$ cat config.mk
export PLATFORM = asap7
export DESIGN_NAME = sha256_arbiter
export DESIGN_NICKNAME = d
export VERILOG_FILES = /design/src/rtl/sha256_arbiter.sv
export SDC_FILE = /design/constraint.sdc
export NUM_CORES = 1
export LEC_CHECK = 0
export BUFFER_PORTS_ARGS = -buffer_cell BUFx2_ASAP7_75t_R
export CORE_MARGIN = 1
export CORE_UTILIZATION = 45
export CORNER = TC
export CTS_CLUSTER_DIAMETER = 20
export CTS_CLUSTER_SIZE = 14
export DETAILED_ROUTE_END_ITERATION = 16
export GPL_ROUTABILITY_DRIVEN = 0
export PLACE_DENSITY = 0.79
export SYNTH_ARGS = -nofsm -noshare
export SYNTH_HDL_FRONTEND = slang
export SYNTH_SLANG_ARGS = --single-unit
$ cat constraint.sdc
# times in ps, capacitances in fF
create_clock -name clk -period 290 [get_ports clk]
set_clock_uncertainty 10 [all_clocks]
set_input_delay 29 -clock clk [delete_from_list [all_inputs] [get_ports clk]]
set_output_delay 29 -clock clk [all_outputs]
set_load 2 [all_outputs]
$ cat src/rtl/sha256_arbiter.sv
// Two-channel front end for a shared sha256 engine: grants round-robin, paces bytes
// into the engine, and returns the digest or a timeout error to the granted channel.
module sha256_arbiter #(
  parameter int BYTE_GAP = 0,
  parameter int TIMEOUT  = 4096
) (
  input  logic         clk,
  input  logic         rst,
  input  logic [1:0]   req,
  input  logic [15:0]  s_data,
  input  logic [1:0]   s_valid,
  input  logic [1:0]   s_last,
  output logic [1:0]   s_ready,
  output logic [1:0]   grant,
  output logic [1:0]   res_valid,
  output logic         res_err,
  output logic [255:0] res_hash,
  input  logic [1:0]   res_ack,
  output logic         eng_start,
  output logic [7:0]   eng_data_in,
  output logic         eng_data_valid,
  output logic         eng_data_last,
  input  logic [255:0] eng_hash,
  input  logic         eng_done
);

  localparam int GW = (BYTE_GAP > 0) ? $clog2(BYTE_GAP + 1) : 1;
  localparam int TW = (TIMEOUT > 0) ? $clog2(TIMEOUT + 1) : 1;

  typedef enum logic [2:0] {
    S_IDLE,
    S_START,
    S_STREAM,
    S_WAIT,
    S_RESULT
  } state_t;

  state_t         state, state_d;
  logic           gsel, gsel_d;
  logic           last_served, last_served_d;
  logic [GW-1:0]  gap_cnt, gap_d;
  logic [TW-1:0]  to_cnt, to_d;
  logic [1:0]     grant_d, s_ready_d, res_valid_d;
  logic           res_err_d;
  logic [255:0]   res_hash_d;
  logic           eng_start_d;
  logic [7:0]     eng_data_in_d;
  logic           eng_data_valid_d, eng_data_last_d;
  logic           accept, pick, abort;
  logic [7:0]     g_byte;

  always_comb begin
    state_d          = state;
    gsel_d           = gsel;
    last_served_d    = last_served;
    gap_d            = gap_cnt;
    to_d             = to_cnt;
    grant_d          = grant;
    s_ready_d        = s_ready;
    res_valid_d      = res_valid;
    res_err_d        = res_err;
    res_hash_d       = res_hash;
    eng_start_d      = 1'b0;
    eng_data_in_d    = eng_data_in;
    eng_data_valid_d = 1'b0;
    eng_data_last_d  = 1'b0;

    g_byte = gsel ? s_data[15:8] : s_data[7:0];
    accept = s_valid[gsel] & s_ready[gsel];
    pick   = (req == 2'b11) ? ~last_served : req[1];
    abort  = (state == S_START || state == S_STREAM || state == S_WAIT) && !req[gsel];

    if (abort) begin
      state_d   = S_IDLE;
      grant_d   = '0;
      s_ready_d = '0;
      gap_d     = '0;
      to_d      = '0;
    end else begin
      case (state)
        S_IDLE: begin
          if (|req) begin
            gsel_d  = pick;
            grant_d = pick ? 2'b10 : 2'b01;
            state_d = S_START;
          end
        end
        S_START: begin
          eng_start_d = 1'b1;
          gap_d       = '0;
          state_d     = S_STREAM;
        end
        S_STREAM: begin
          if (accept) begin
            eng_data_in_d    = g_byte;
            eng_data_valid_d = 1'b1;
            eng_data_last_d  = s_last[gsel];
            if (s_last[gsel]) begin
              gap_d     = '0;
              to_d      = '0;
              s_ready_d = '0;
              state_d   = S_WAIT;
            end else begin
              gap_d     = GW'(BYTE_GAP);
              s_ready_d = (BYTE_GAP == 0) ? grant : 2'b00;
            end
          end else if (gap_cnt != '0) begin
            // ready is registered, so it rises on the edge the counter reaches zero
            gap_d     = gap_cnt - GW'(1);
            s_ready_d = (gap_cnt == GW'(1)) ? grant : 2'b00;
          end else begin
            s_ready_d = grant;
          end
        end
        S_WAIT: begin
          if (eng_done) begin
            res_hash_d  = eng_hash;
            res_err_d   = 1'b0;
            res_valid_d = grant;
            to_d        = '0;
            state_d     = S_RESULT;
          end else if (to_cnt == TW'(TIMEOUT - 1)) begin
            res_hash_d  = '0;
            res_err_d   = 1'b1;
            res_valid_d = grant;
            to_d        = '0;
            state_d     = S_RESULT;
          end else begin
            to_d = to_cnt + TW'(1);
          end
        end
        S_RESULT: begin
          if (res_ack[gsel]) begin
            res_valid_d   = '0;
            grant_d       = '0;
            last_served_d = gsel;
            state_d       = S_IDLE;
          end
        end
        default: state_d = S_IDLE;
      endcase
    end
  end

  always_ff @(posedge clk) begin
    if (!rst) begin
      state          <= S_IDLE;
      gsel           <= 1'b0;
      last_served    <= 1'b1;
      gap_cnt        <= '0;
      to_cnt         <= '0;
      grant          <= '0;
      s_ready        <= '0;
      res_valid      <= '0;
      res_err        <= 1'b0;
      res_hash       <= '0;
      eng_start      <= 1'b0;
      eng_data_in    <= '0;
      eng_data_valid <= 1'b0;
      eng_data_last  <= 1'b0;
    end else begin
      state          <= state_d;
      gsel           <= gsel_d;
      last_served    <= last_served_d;
      gap_cnt        <= gap_d;
      to_cnt         <= to_d;
      grant          <= grant_d;
      s_ready        <= s_ready_d;
      res_valid      <= res_valid_d;
      res_err        <= res_err_d;
      res_hash       <= res_hash_d;
      eng_start      <= eng_start_d;
      eng_data_in    <= eng_data_in_d;
      eng_data_valid <= eng_data_valid_d;
      eng_data_last  <= eng_data_last_d;
    end
  end

endmodule
==> impl_metrics.yaml, run 1 <==
worst_setup_path:
  timing.rr.start: "to_cnt[0]"
  rr_worst_depth: 7
  crit_arrival_ps: 423
  r2r-end: "res_hash[102]"
  crit_path_max_fanout: 17
  cp.depth: 7
  path_delay_family: "simple AND/OR/NAND/NOR gates"
  r2r_slack_ps: -45
  cp.required_ps: 378
  startpoint: "to_cnt[0]"
  path_class: "reg -> reg"
  startpoint_type: "flop"
  path_cells: "OR4x2 > OR5x1 > AO211x2 > BUFx12f > BUFx4f > AO32x1 > AND2x2"
  crit_buf_inv: 2
  end_kind: "flop"
  cpMaxStageDelayCell: "DFFHQNx1"
  cpPeakStageDelay_ps: 56
power:
  power.total_mw: 2.58
  p_sw_share_pct: 26.3
  p_comb_share_pct: 24.3
  p_switching_uw: 679
  seq_power_share_pct: 48.8
  power_density_nw_per_um2: 9060
  p_leak_nw: 300
  p_int_mw: 1.90
  peakVddDrop_uv: 3530
  clkPwrFrac_pct: 26.9
grt:
  use_m3_pct: 28.1
  m4_usage_pct: 5.49
  grtUsageTotal_pct: 13.8
  grt_pass1_wl_um: 8510
  overflow: 0
  grt_use_m2_pct: 27.6
  top_usage_layer: "M3"
  grt_pass1_vias: 16200
  grt_max_degree: 258
drt:
  drt-initial-drc-count: 516
  post_drt_via_cell_ratio: 7.19
  vias: 20500
  drcViolationCount: 0
  drt-total-wl_um: 7310
  first_pass_iters: 4
  drtAntennaViolNets: 0
  wire_per_inst_um: 2.56
synthesis:
  synth_top_area_cell: "DFFHQNx1"
  yosys_warnings: 1
  synth_cell_types: 29
  yosysSeqAreaShare_pct: 48.8
  syn_area_um2: 174
  synthTopCellsByArea: "DFFHQNx1 (49%), AO32x1 (17%), AND2x2 (14%), INVx1 (7.2%), BUFx2 (4.1%)"
  synth_cells: 1362
  synth_fp_nets: 1645
  syn_area_per_cell_um2: 0.128
  synth_seq_cells: 292
  synth.top_cell.area_share_pct: 48.8
floorplanning:
  num_io_pins: 557
  die_y_um: 21.7
  rows: 72
  die-width_um: 21.7
  fp.dieArea_um2: 470
  start_util_pct: 45.7
  coreArea_um2: 382
timing:
  post-route-period-util_pct: 115
  relSlewSlack_pct: -15.5
  fin_setup_tns_ps: -8506
  worst_slew_pin_slew_ps: 370
  fmaxAchievable_mhz: 2990
  rsz0062_at_grt: "yes"
  final-setup-viol-count: 264
  hold_viol: 0
  fin_ws_ps: -44.9
  slew_viol_final: 55
  fin_crit_ps: 335
cells_and_area:
  area_delta_synth_final_pct: 63.2
  final_core_util_pct: 74.5
  finalInstanceArea_um2: 285
  antenna_cells: 0
  drive_gt1_share_pct: 65.9
  nets: 2997
cts:
  clkSinkCount: 292
  clockRootBuffer: "BUFx4"
  cts_tree: "built"
  cts_buffers: 24
  insertion_delay_ps: 103
  h-tree-depth: 1
  cts_buffer_depth: 3
  path_clk_slew_ps: 21
min_path:
  hp-start: "req[0]"
  whs_endpoint: "gsel"
  whs_path_depth: 6
  hp-class: "in -> reg"
run:
  maxCapViolCount: 0
placed_design:
  port_buffers: 556
  dp_hpwl_um: 3570
  post_dp_cell_area_um2: 217
status:
  status: "finished, violations left"
  violations: "max-slew violations, negative setup slack"
## stage by stage
| step | setup slack [ps] | cells | hold slack, ps |
|---|---|---|---|
| after global placement | -41.8 | 1999 | 47.9 |
| after detailed placement | -45.9 | 1999 | 49.0 |
| after CTS | -29.6 | 2437 | -47.3 |
| final | -44.9 | 2858 | 3.69 |
| after floorplan | -27.8 | 1362 | 45.5 |
| after global routing | -55.8 | 2858 | 0.187 |
## worst register-to-register path, stage delays in order, from the launching register on
cell      delay [ps]
DFFHQNx1          56
OR4x2             50
OR5x1             52
AO211x2           33
BUFx12f           23
BUFx4f            45
AO32x1            39
AND2x2            24
## power by group through the flow
stage | sequential, mW | combinational (mW) | clock (mW)
4_1_cts | 1.26 | 0.487 | 0.679
5_1_grt | 1.26 | 0.644 | 0.720
2_1_floorplan | 1.31 | 0.256 | 0
3_3_place_gp | 1.30 | 0.387 | 0
3_5_place_dp | 1.31 | 0.389 | 0
6_report | 1.26 | 0.626 | 0.695
## layout by cell type (no fill, tap or decap), types with 8 or more instances in the layout
master / n
OA21x2: 10
BUFx12f: 11
OAI21x1: 10
BUFx6f: 14
NOR2x1: 8
NAND2x1: 14
OA211x2: 14
AND3x1: 10
INVx1: 286
AO32x1: 256
BUFx2: 1377
BUFx3: 41
AND2x2: 279
OR3x1: 17
DFFHQNx1: 292
BUFx8: 21
AO21x1: 14
## state kept, by name, summed over array words and instances, names as in the netlist
signal and cells:
eng_data_in 8, eng_data_last 1, eng_data_valid 1, eng_start 1
grant 2, gsel 1, last_served 1, res_err 1
res_hash 256, res_valid 2, s_ready 2, state 3
to_cnt 13
## what timing repair did
action | in CTS | in global routing
cloned | 0 | 4
pin swaps | 4 | 3
hold endpoints to repair | 279 | 273
setup endpoints to repair | 268 | 269
hold buffers | 408 | 415
setup buffers | 4 | 0
gates resized for setup | 15 | 12
## cells by family (layout without fill, tap and decap cells)
group,after synthesis,after routing,share of synthesized area [%]
xor+xnor,1,1,0.0919
buf+inv,410,1762,12.6
flops,292,292,48.8
simple gates,343,343,17.3
compound gates,316,316,21.2
## how the worst max path moves through the flow
stage / to
after floorplan: res_hash[0]
after global placement: res_hash[205]
after detailed placement: res_hash[155]
after CTS: res_hash[64]
after global routing: res_hash[102]
final: res_hash[102]
## cell usage after synthesis (all sizes together)
master  number
DFFHQN     292
INV        286
AND2       279
AO32       256
BUF        124
OR3         17
AO21        14
NAND2       14
OA211       14
AND3        10
OA21        10
OAI21       10
NOR2         8
OR2          5
OR4          4
AOI211       3
AND4         2
AND5         2
AO211        2
AOI21        2
AO221        1
AO22         1
AO31         1
AOI221       1
NOR3         1
OAI22        1
OR5          1
XOR2         1
## layer usage
| layer | vias to the layer above | wire (um) | part of all wire, % |
|---|---|---|---|
| M7 | - | 0 | 0 |
| M6 | 0 | 0 | 0 |
| M5 | 2 | 632 | 8.6 |
| M4 | 601 | 1220 | 17 |
| M3 | 2602 | 3580 | 49 |
| M2 | 10100 | 1880 | 26 |
| M1 | 7281 | - | - |
## layout make-up
type	count	area, um2
Timing Repair Buffer	1450	111
Fill cell	1179	97.3
Sequential cell	292	85.1
Inverter	286	12.5
Multi-Input combinational cell	660	67.4
Clock buffer	26	4.53
Tap cell	144	4.20
No activity file was read; power rests on OpenSTA's default activity.
==> run 2, diff against run 1 <==
--- a/config.mk
+++ b/config.mk
@@ -14,6 +14,7 @@
 export DETAILED_ROUTE_END_ITERATION = 16
 export GPL_ROUTABILITY_DRIVEN = 0
 export PLACE_DENSITY = 0.79
+export RECOVER_POWER = 100
 export SYNTH_ARGS = -nofsm -noshare
 export SYNTH_HDL_FRONTEND = slang
 export SYNTH_SLANG_ARGS = --single-unit
==> impl_metrics.yaml, run 2 (synthesized netlist as in run 1, its figures left out) <==
drt:
  drt-initial-drc-count: 561
  drtAntennaViolNets: 0
  wire_per_inst_um: 2.56
  vias: 20600
  drt-total-wl_um: 7320
  first_pass_iters: 4
  post_drt_via_cell_ratio: 7.20
  drcViolationCount: 0
run:
  maxCapViolCount: 0
timing:
  post-route-period-util_pct: 115
  fin_ws_ps: -44.8
  slew_viol_final: 52
  fmaxAchievable_mhz: 2990
  relSlewSlack_pct: -12.1
  final-setup-viol-count: 268
  fin_crit_ps: 335
  worst_slew_pin_slew_ps: 359
  rsz0062_at_grt: "yes"
  hold_ws_ps: 3.25
  hold_viol: 0
floorplanning:
  die-width_um: 21.7
  fp.dieArea_um2: 470
  num_io_pins: 557
  start_util_pct: 45.7
  coreArea_um2: 382
  die_y_um: 21.7
  rows: 72
min_path:
  hp-start: "req[0]"
  hp-class: "in -> reg"
cts:
  cts_buffers: 24
  path_clk_slew_ps: 21
  cts_buffer_depth: 3
  insertion_delay_ps: 103
  clockRootBuffer: "BUFx4"
  cts_tree: "built"
  h-tree-depth: 1
  clkSinkCount: 292
placed_design:
  dp_hpwl_um: 3570
  dp_slack_ps: -45.9
  port_buffers: 556
worst_setup_path:
  timing.rr.start: "to_cnt[0]"
  end_kind: "flop"
  startpoint: "to_cnt[0]"
  cp.required_ps: 378
  crit_arrival_ps: 423
  path_class: "reg -> reg"
  startpoint_type: "flop"
  crit_path_max_fanout: 17
power:
  seq_power_share_pct: 48.8
  clkPwrFrac_pct: 26.9
  p_int_mw: 1.90
  p_comb_share_pct: 24.3
  p_switching_uw: 679
  p_leak_nw: 300
  power_density_nw_per_um2: 9060
  peakVddDrop_uv: 3500
  p_sw_share_pct: 26.3
cells_and_area:
  largest-register: "res_hash"
  final_cell_mix: "BUFx2 (1380), DFFHQNx1 (292), INVx1 (286)"
  drive_gt1_share_pct: 65.9
  top_regs: "res_hash (256), to_cnt (13), eng_data_in (8)"
  final_common_cell: "BUFx2"
  antenna_cells: 0
  nets: 2997
  area_delta_synth_final_pct: 63.2
  largest_reg_flops: 256
  final_core_util_pct: 74.5
grt:
  overflow: 0
  grt_pass1_vias: 16200
  grt_max_degree: 258
  grt_pass1_wl_um: 8510
  grtUsageTotal_pct: 13.8
status:
  violations: "max-slew violations, negative setup slack"
  status: "finished, violations left"
-- run 2: cell types whose count changed in the layout (fill, tap and decap cells not counted) --
cell,change
BUFx2,+3
BUFx3,-3
-- run 2: cell type report --
type	instances	area (um2)
tap	144	4.20
clock buffer	26	4.53
timing repair buffer	1450	111
inverter	286	12.5
sequential	292	85.1
multi-input combinational	660	67.4
fill	1182	97.4
-- run 2: path summary, 6_finish.rpt --
path / end / slack, ps / depth (start not counted)
max reg2reg: res_hash[102] / -45 / 7
min reg2reg: res_err / 49 / 1
max: res_hash[102] / -45 / 7
min: gsel / 3 / 6
-- run 2: metal layers --
layer / vias to the layer above / global-route usage (%) / routed length (um)
M1: 7281 / - / -
M2: 10100 / 27.6 / 1880
M3: 2635 / 28.1 / 3600
M4: 600 / 5.49 / 1220
M5: 2 / 6.29 / 623
M6: 0 / 0 / 0
M7: - / 0 / 0
-- run 2: through the flow --
step / instance area, um2 / cells / total power, mW / setup TNS (ps)
6_report: 285 / 2858 / 2.58 / -8552
2_1_floorplan: 175 / 1362 / 1.56 / -6515
3_5_place_dp: 217 / 1999 / 1.69 / -9726
5_1_grt: 285 / 2858 / 2.62 / -10744
3_3_place_gp: 217 / 1999 / 1.69 / -8888
4_1_cts: 253 / 2437 / 2.43 / -6121
-- run 2: power groups by stage --
stage	clock (mW)	combinational [mW]	sequential, mW
2_1_floorplan	0	0.256	1.31
6_report	0.694	0.626	1.26
3_5_place_dp	0	0.389	1.31
4_1_cts	0.679	0.487	1.26
5_1_grt	0.720	0.643	1.26
3_3_place_gp	0	0.387	1.30
-- run 2: critical path, stage by stage (launching register included) --
cell and delay, ps:
DFFHQNx1 55, OR4x2 49, OR5x1 52, AO211x2 33
BUFx12f 23, BUFx4f 36, AO32x1 37, AND2x2 24
-- run 2: timing repair --
action | CTS | global route
setup buffers | 4 | 0
gates resized for setup | 15 | 12
setup endpoints to repair | 268 | 269
endpoints found under the hold margin | 279 | 273
pin swaps | 4 | 3
hold buffers | 408 | 415
gates cloned | 0 | 4
==> run 3, diff against run 2 <==
==> constraint.sdc (replaced) <==
# times in ps, capacitances in fF
create_clock -name clk -period 300 [get_ports clk]
set_clock_uncertainty 10 [all_clocks]
set_input_delay 30 -clock clk [delete_from_list [all_inputs] [get_ports clk]]
set_output_delay 30 -clock clk [all_outputs]
set_load 2 [all_outputs]
==> impl_metrics.yaml, run 3 (synthesized netlist as in run 1, its figures left out) <==
cts:
  cts_buffers: 24
  cts_tree: "built"
  cts_buffer_depth: 3
  insertion_delay_ps: 101
  path_clk_slew_ps: 21
  clockRootBuffer: "BUFx4"
  clkSinkCount: 292
  h-tree-depth: 1
power:
  p_leak_nw: 296
  p_switching_uw: 643
  p_sw_share_pct: 26.3
  peakVddDrop_uv: 3590
  power.total_mw: 2.45
  p_int_mw: 1.81
  clkPwrFrac_pct: 26.1
  p_comb_share_pct: 24.2
  power_density_nw_per_um2: 8650
  seq_power_share_pct: 49.7
min_path:
  whs_path_depth: 5
  hp-class: "in -> reg"
timing:
  fin_ws_ps: -22.8
  final-setup-viol-count: 258
  hold_ws_ps: 5.44
  slew_viol_final: 42
  fin_setup_tns_ps: -3854
  fin_crit_ps: 323
  hold_viol: 0
  fmaxAchievable_mhz: 3100
  post-route-period-util_pct: 108
  worst_slew_pin_slew_ps: 341
  rsz0062_at_grt: "yes"
  relSlewSlack_pct: -6.56
grt:
  grtUsageTotal_pct: 13.7
  grt_pass1_vias: 15900
  grt_pass1_wl_um: 8410
  grt_max_degree: 258
  overflow: 0
worst_setup_path:
  r2r_slack_ps: -23
  crit_path_max_fanout: 24
  startpoint_type: "flop"
  crit_arrival_ps: 408
  rr_worst_depth: 7
  cp.required_ps: 385
  path_class: "reg -> reg"
  end_kind: "flop"
floorplanning:
  die_y_um: 21.7
  start_util_pct: 45.7
  num_io_pins: 557
  die-width_um: 21.7
  rows: 72
  coreArea_um2: 382
  fp.dieArea_um2: 470
drt:
  m2_length_um: 1860
  first_pass_iters: 4
  post_drt_via_cell_ratio: 7.13
  drt-total-wl_um: 7190
  route.m3.wl_um: 3540
  drtAntennaViolNets: 0
  vias: 20300
  wire_per_inst_um: 2.52
  wl_m4_um: 1170
  drt-initial-drc-count: 492
  drcViolationCount: 0
cells_and_area:
  nFillCells: 1278
  area_delta_synth_final_pct: 62.2
  final_cells: 2851
  largest-register: "res_hash"
  final_core_util_pct: 74.1
  antenna_cells: 0
  final_common_cell: "BUFx2"
  largest_reg_flops: 256
  drive_gt1_share_pct: 65.8
  finalInstanceArea_um2: 283
  final_cell_mix: "BUFx2 (1378), DFFHQNx1 (292), INVx1 (286)"
  top_regs: "res_hash (256), to_cnt (13), eng_data_in (8)"
  nets: 2990
status:
  violations: "max-slew violations, negative setup slack"
  status: "finished, violations left"
placed_design:
  dp_slack_ps: -49.8
  port_buffers: 556
  dp.cells: 1990
  post_dp_cell_area_um2: 216
  dp_hpwl_um: 3560
run:
  maxCapViolCount: 0
[run 3: changes by cell type in the layout (fill, tap and decap cells not counted), sizes merged]
cell | before | now
BUF | 1476 | 1469
[run 3: per-layer routing]
metal / global-route usage (%) / share of wire [%]
M7: 0 / 0.070
M6: 0 / 0.014
M5: 5.98 / 8.7
M4: 6.12 / 16
M3: 27.5 / 49
M2: 27.3 / 26
[run 3: critical path, cell delays in order (launching register included)]
cell and delay (ps):
DFFHQNx1 54, OR4x1 43, OR5x1 55, AO211x2 35, BUFx6f 27, BUFx12f 25
AO32x1 36, AND2x2 23
[run 3: power by group through the flow]
stage | sequential [mW] | combinational, mW | clock (mW)
finish | 1.22 | 0.593 | 0.639
global route | 1.22 | 0.611 | 0.666
floorplan | 1.26 | 0.247 | 0
detailed placement | 1.26 | 0.369 | 0
CTS | 1.22 | 0.468 | 0.631
global placement | 1.26 | 0.366 | 0
[run 3: path summary, 6_finish.rpt]
check | start | to
worst max-delay path | to_cnt[0] | res_hash[29]
worst min-delay path | eng_done | to_cnt[12]
worst max register to register | to_cnt[0] | res_hash[29]
worst min register to register | res_err | res_err
[run 3: timing repair]
item	CTS	global route
hold buffers	406	414
setup buffers	8	2
hold endpoints to repair	280	277
gates resized for setup	32	0
pin swaps	8	20
cloned	4	0
setup endpoints to repair	256	260
[run 3: final cells by class]
class                           instances  area, um2  area share [%]
Tap cell                              144       4.20            1.48
Timing Repair Buffer                 1443        110            38.7
Inverter                              286       12.5            4.42
Multi-Input combinational cell        660       67.4            23.8
Sequential cell                       292       85.1            30.1
Clock buffer                           26       4.27            1.51
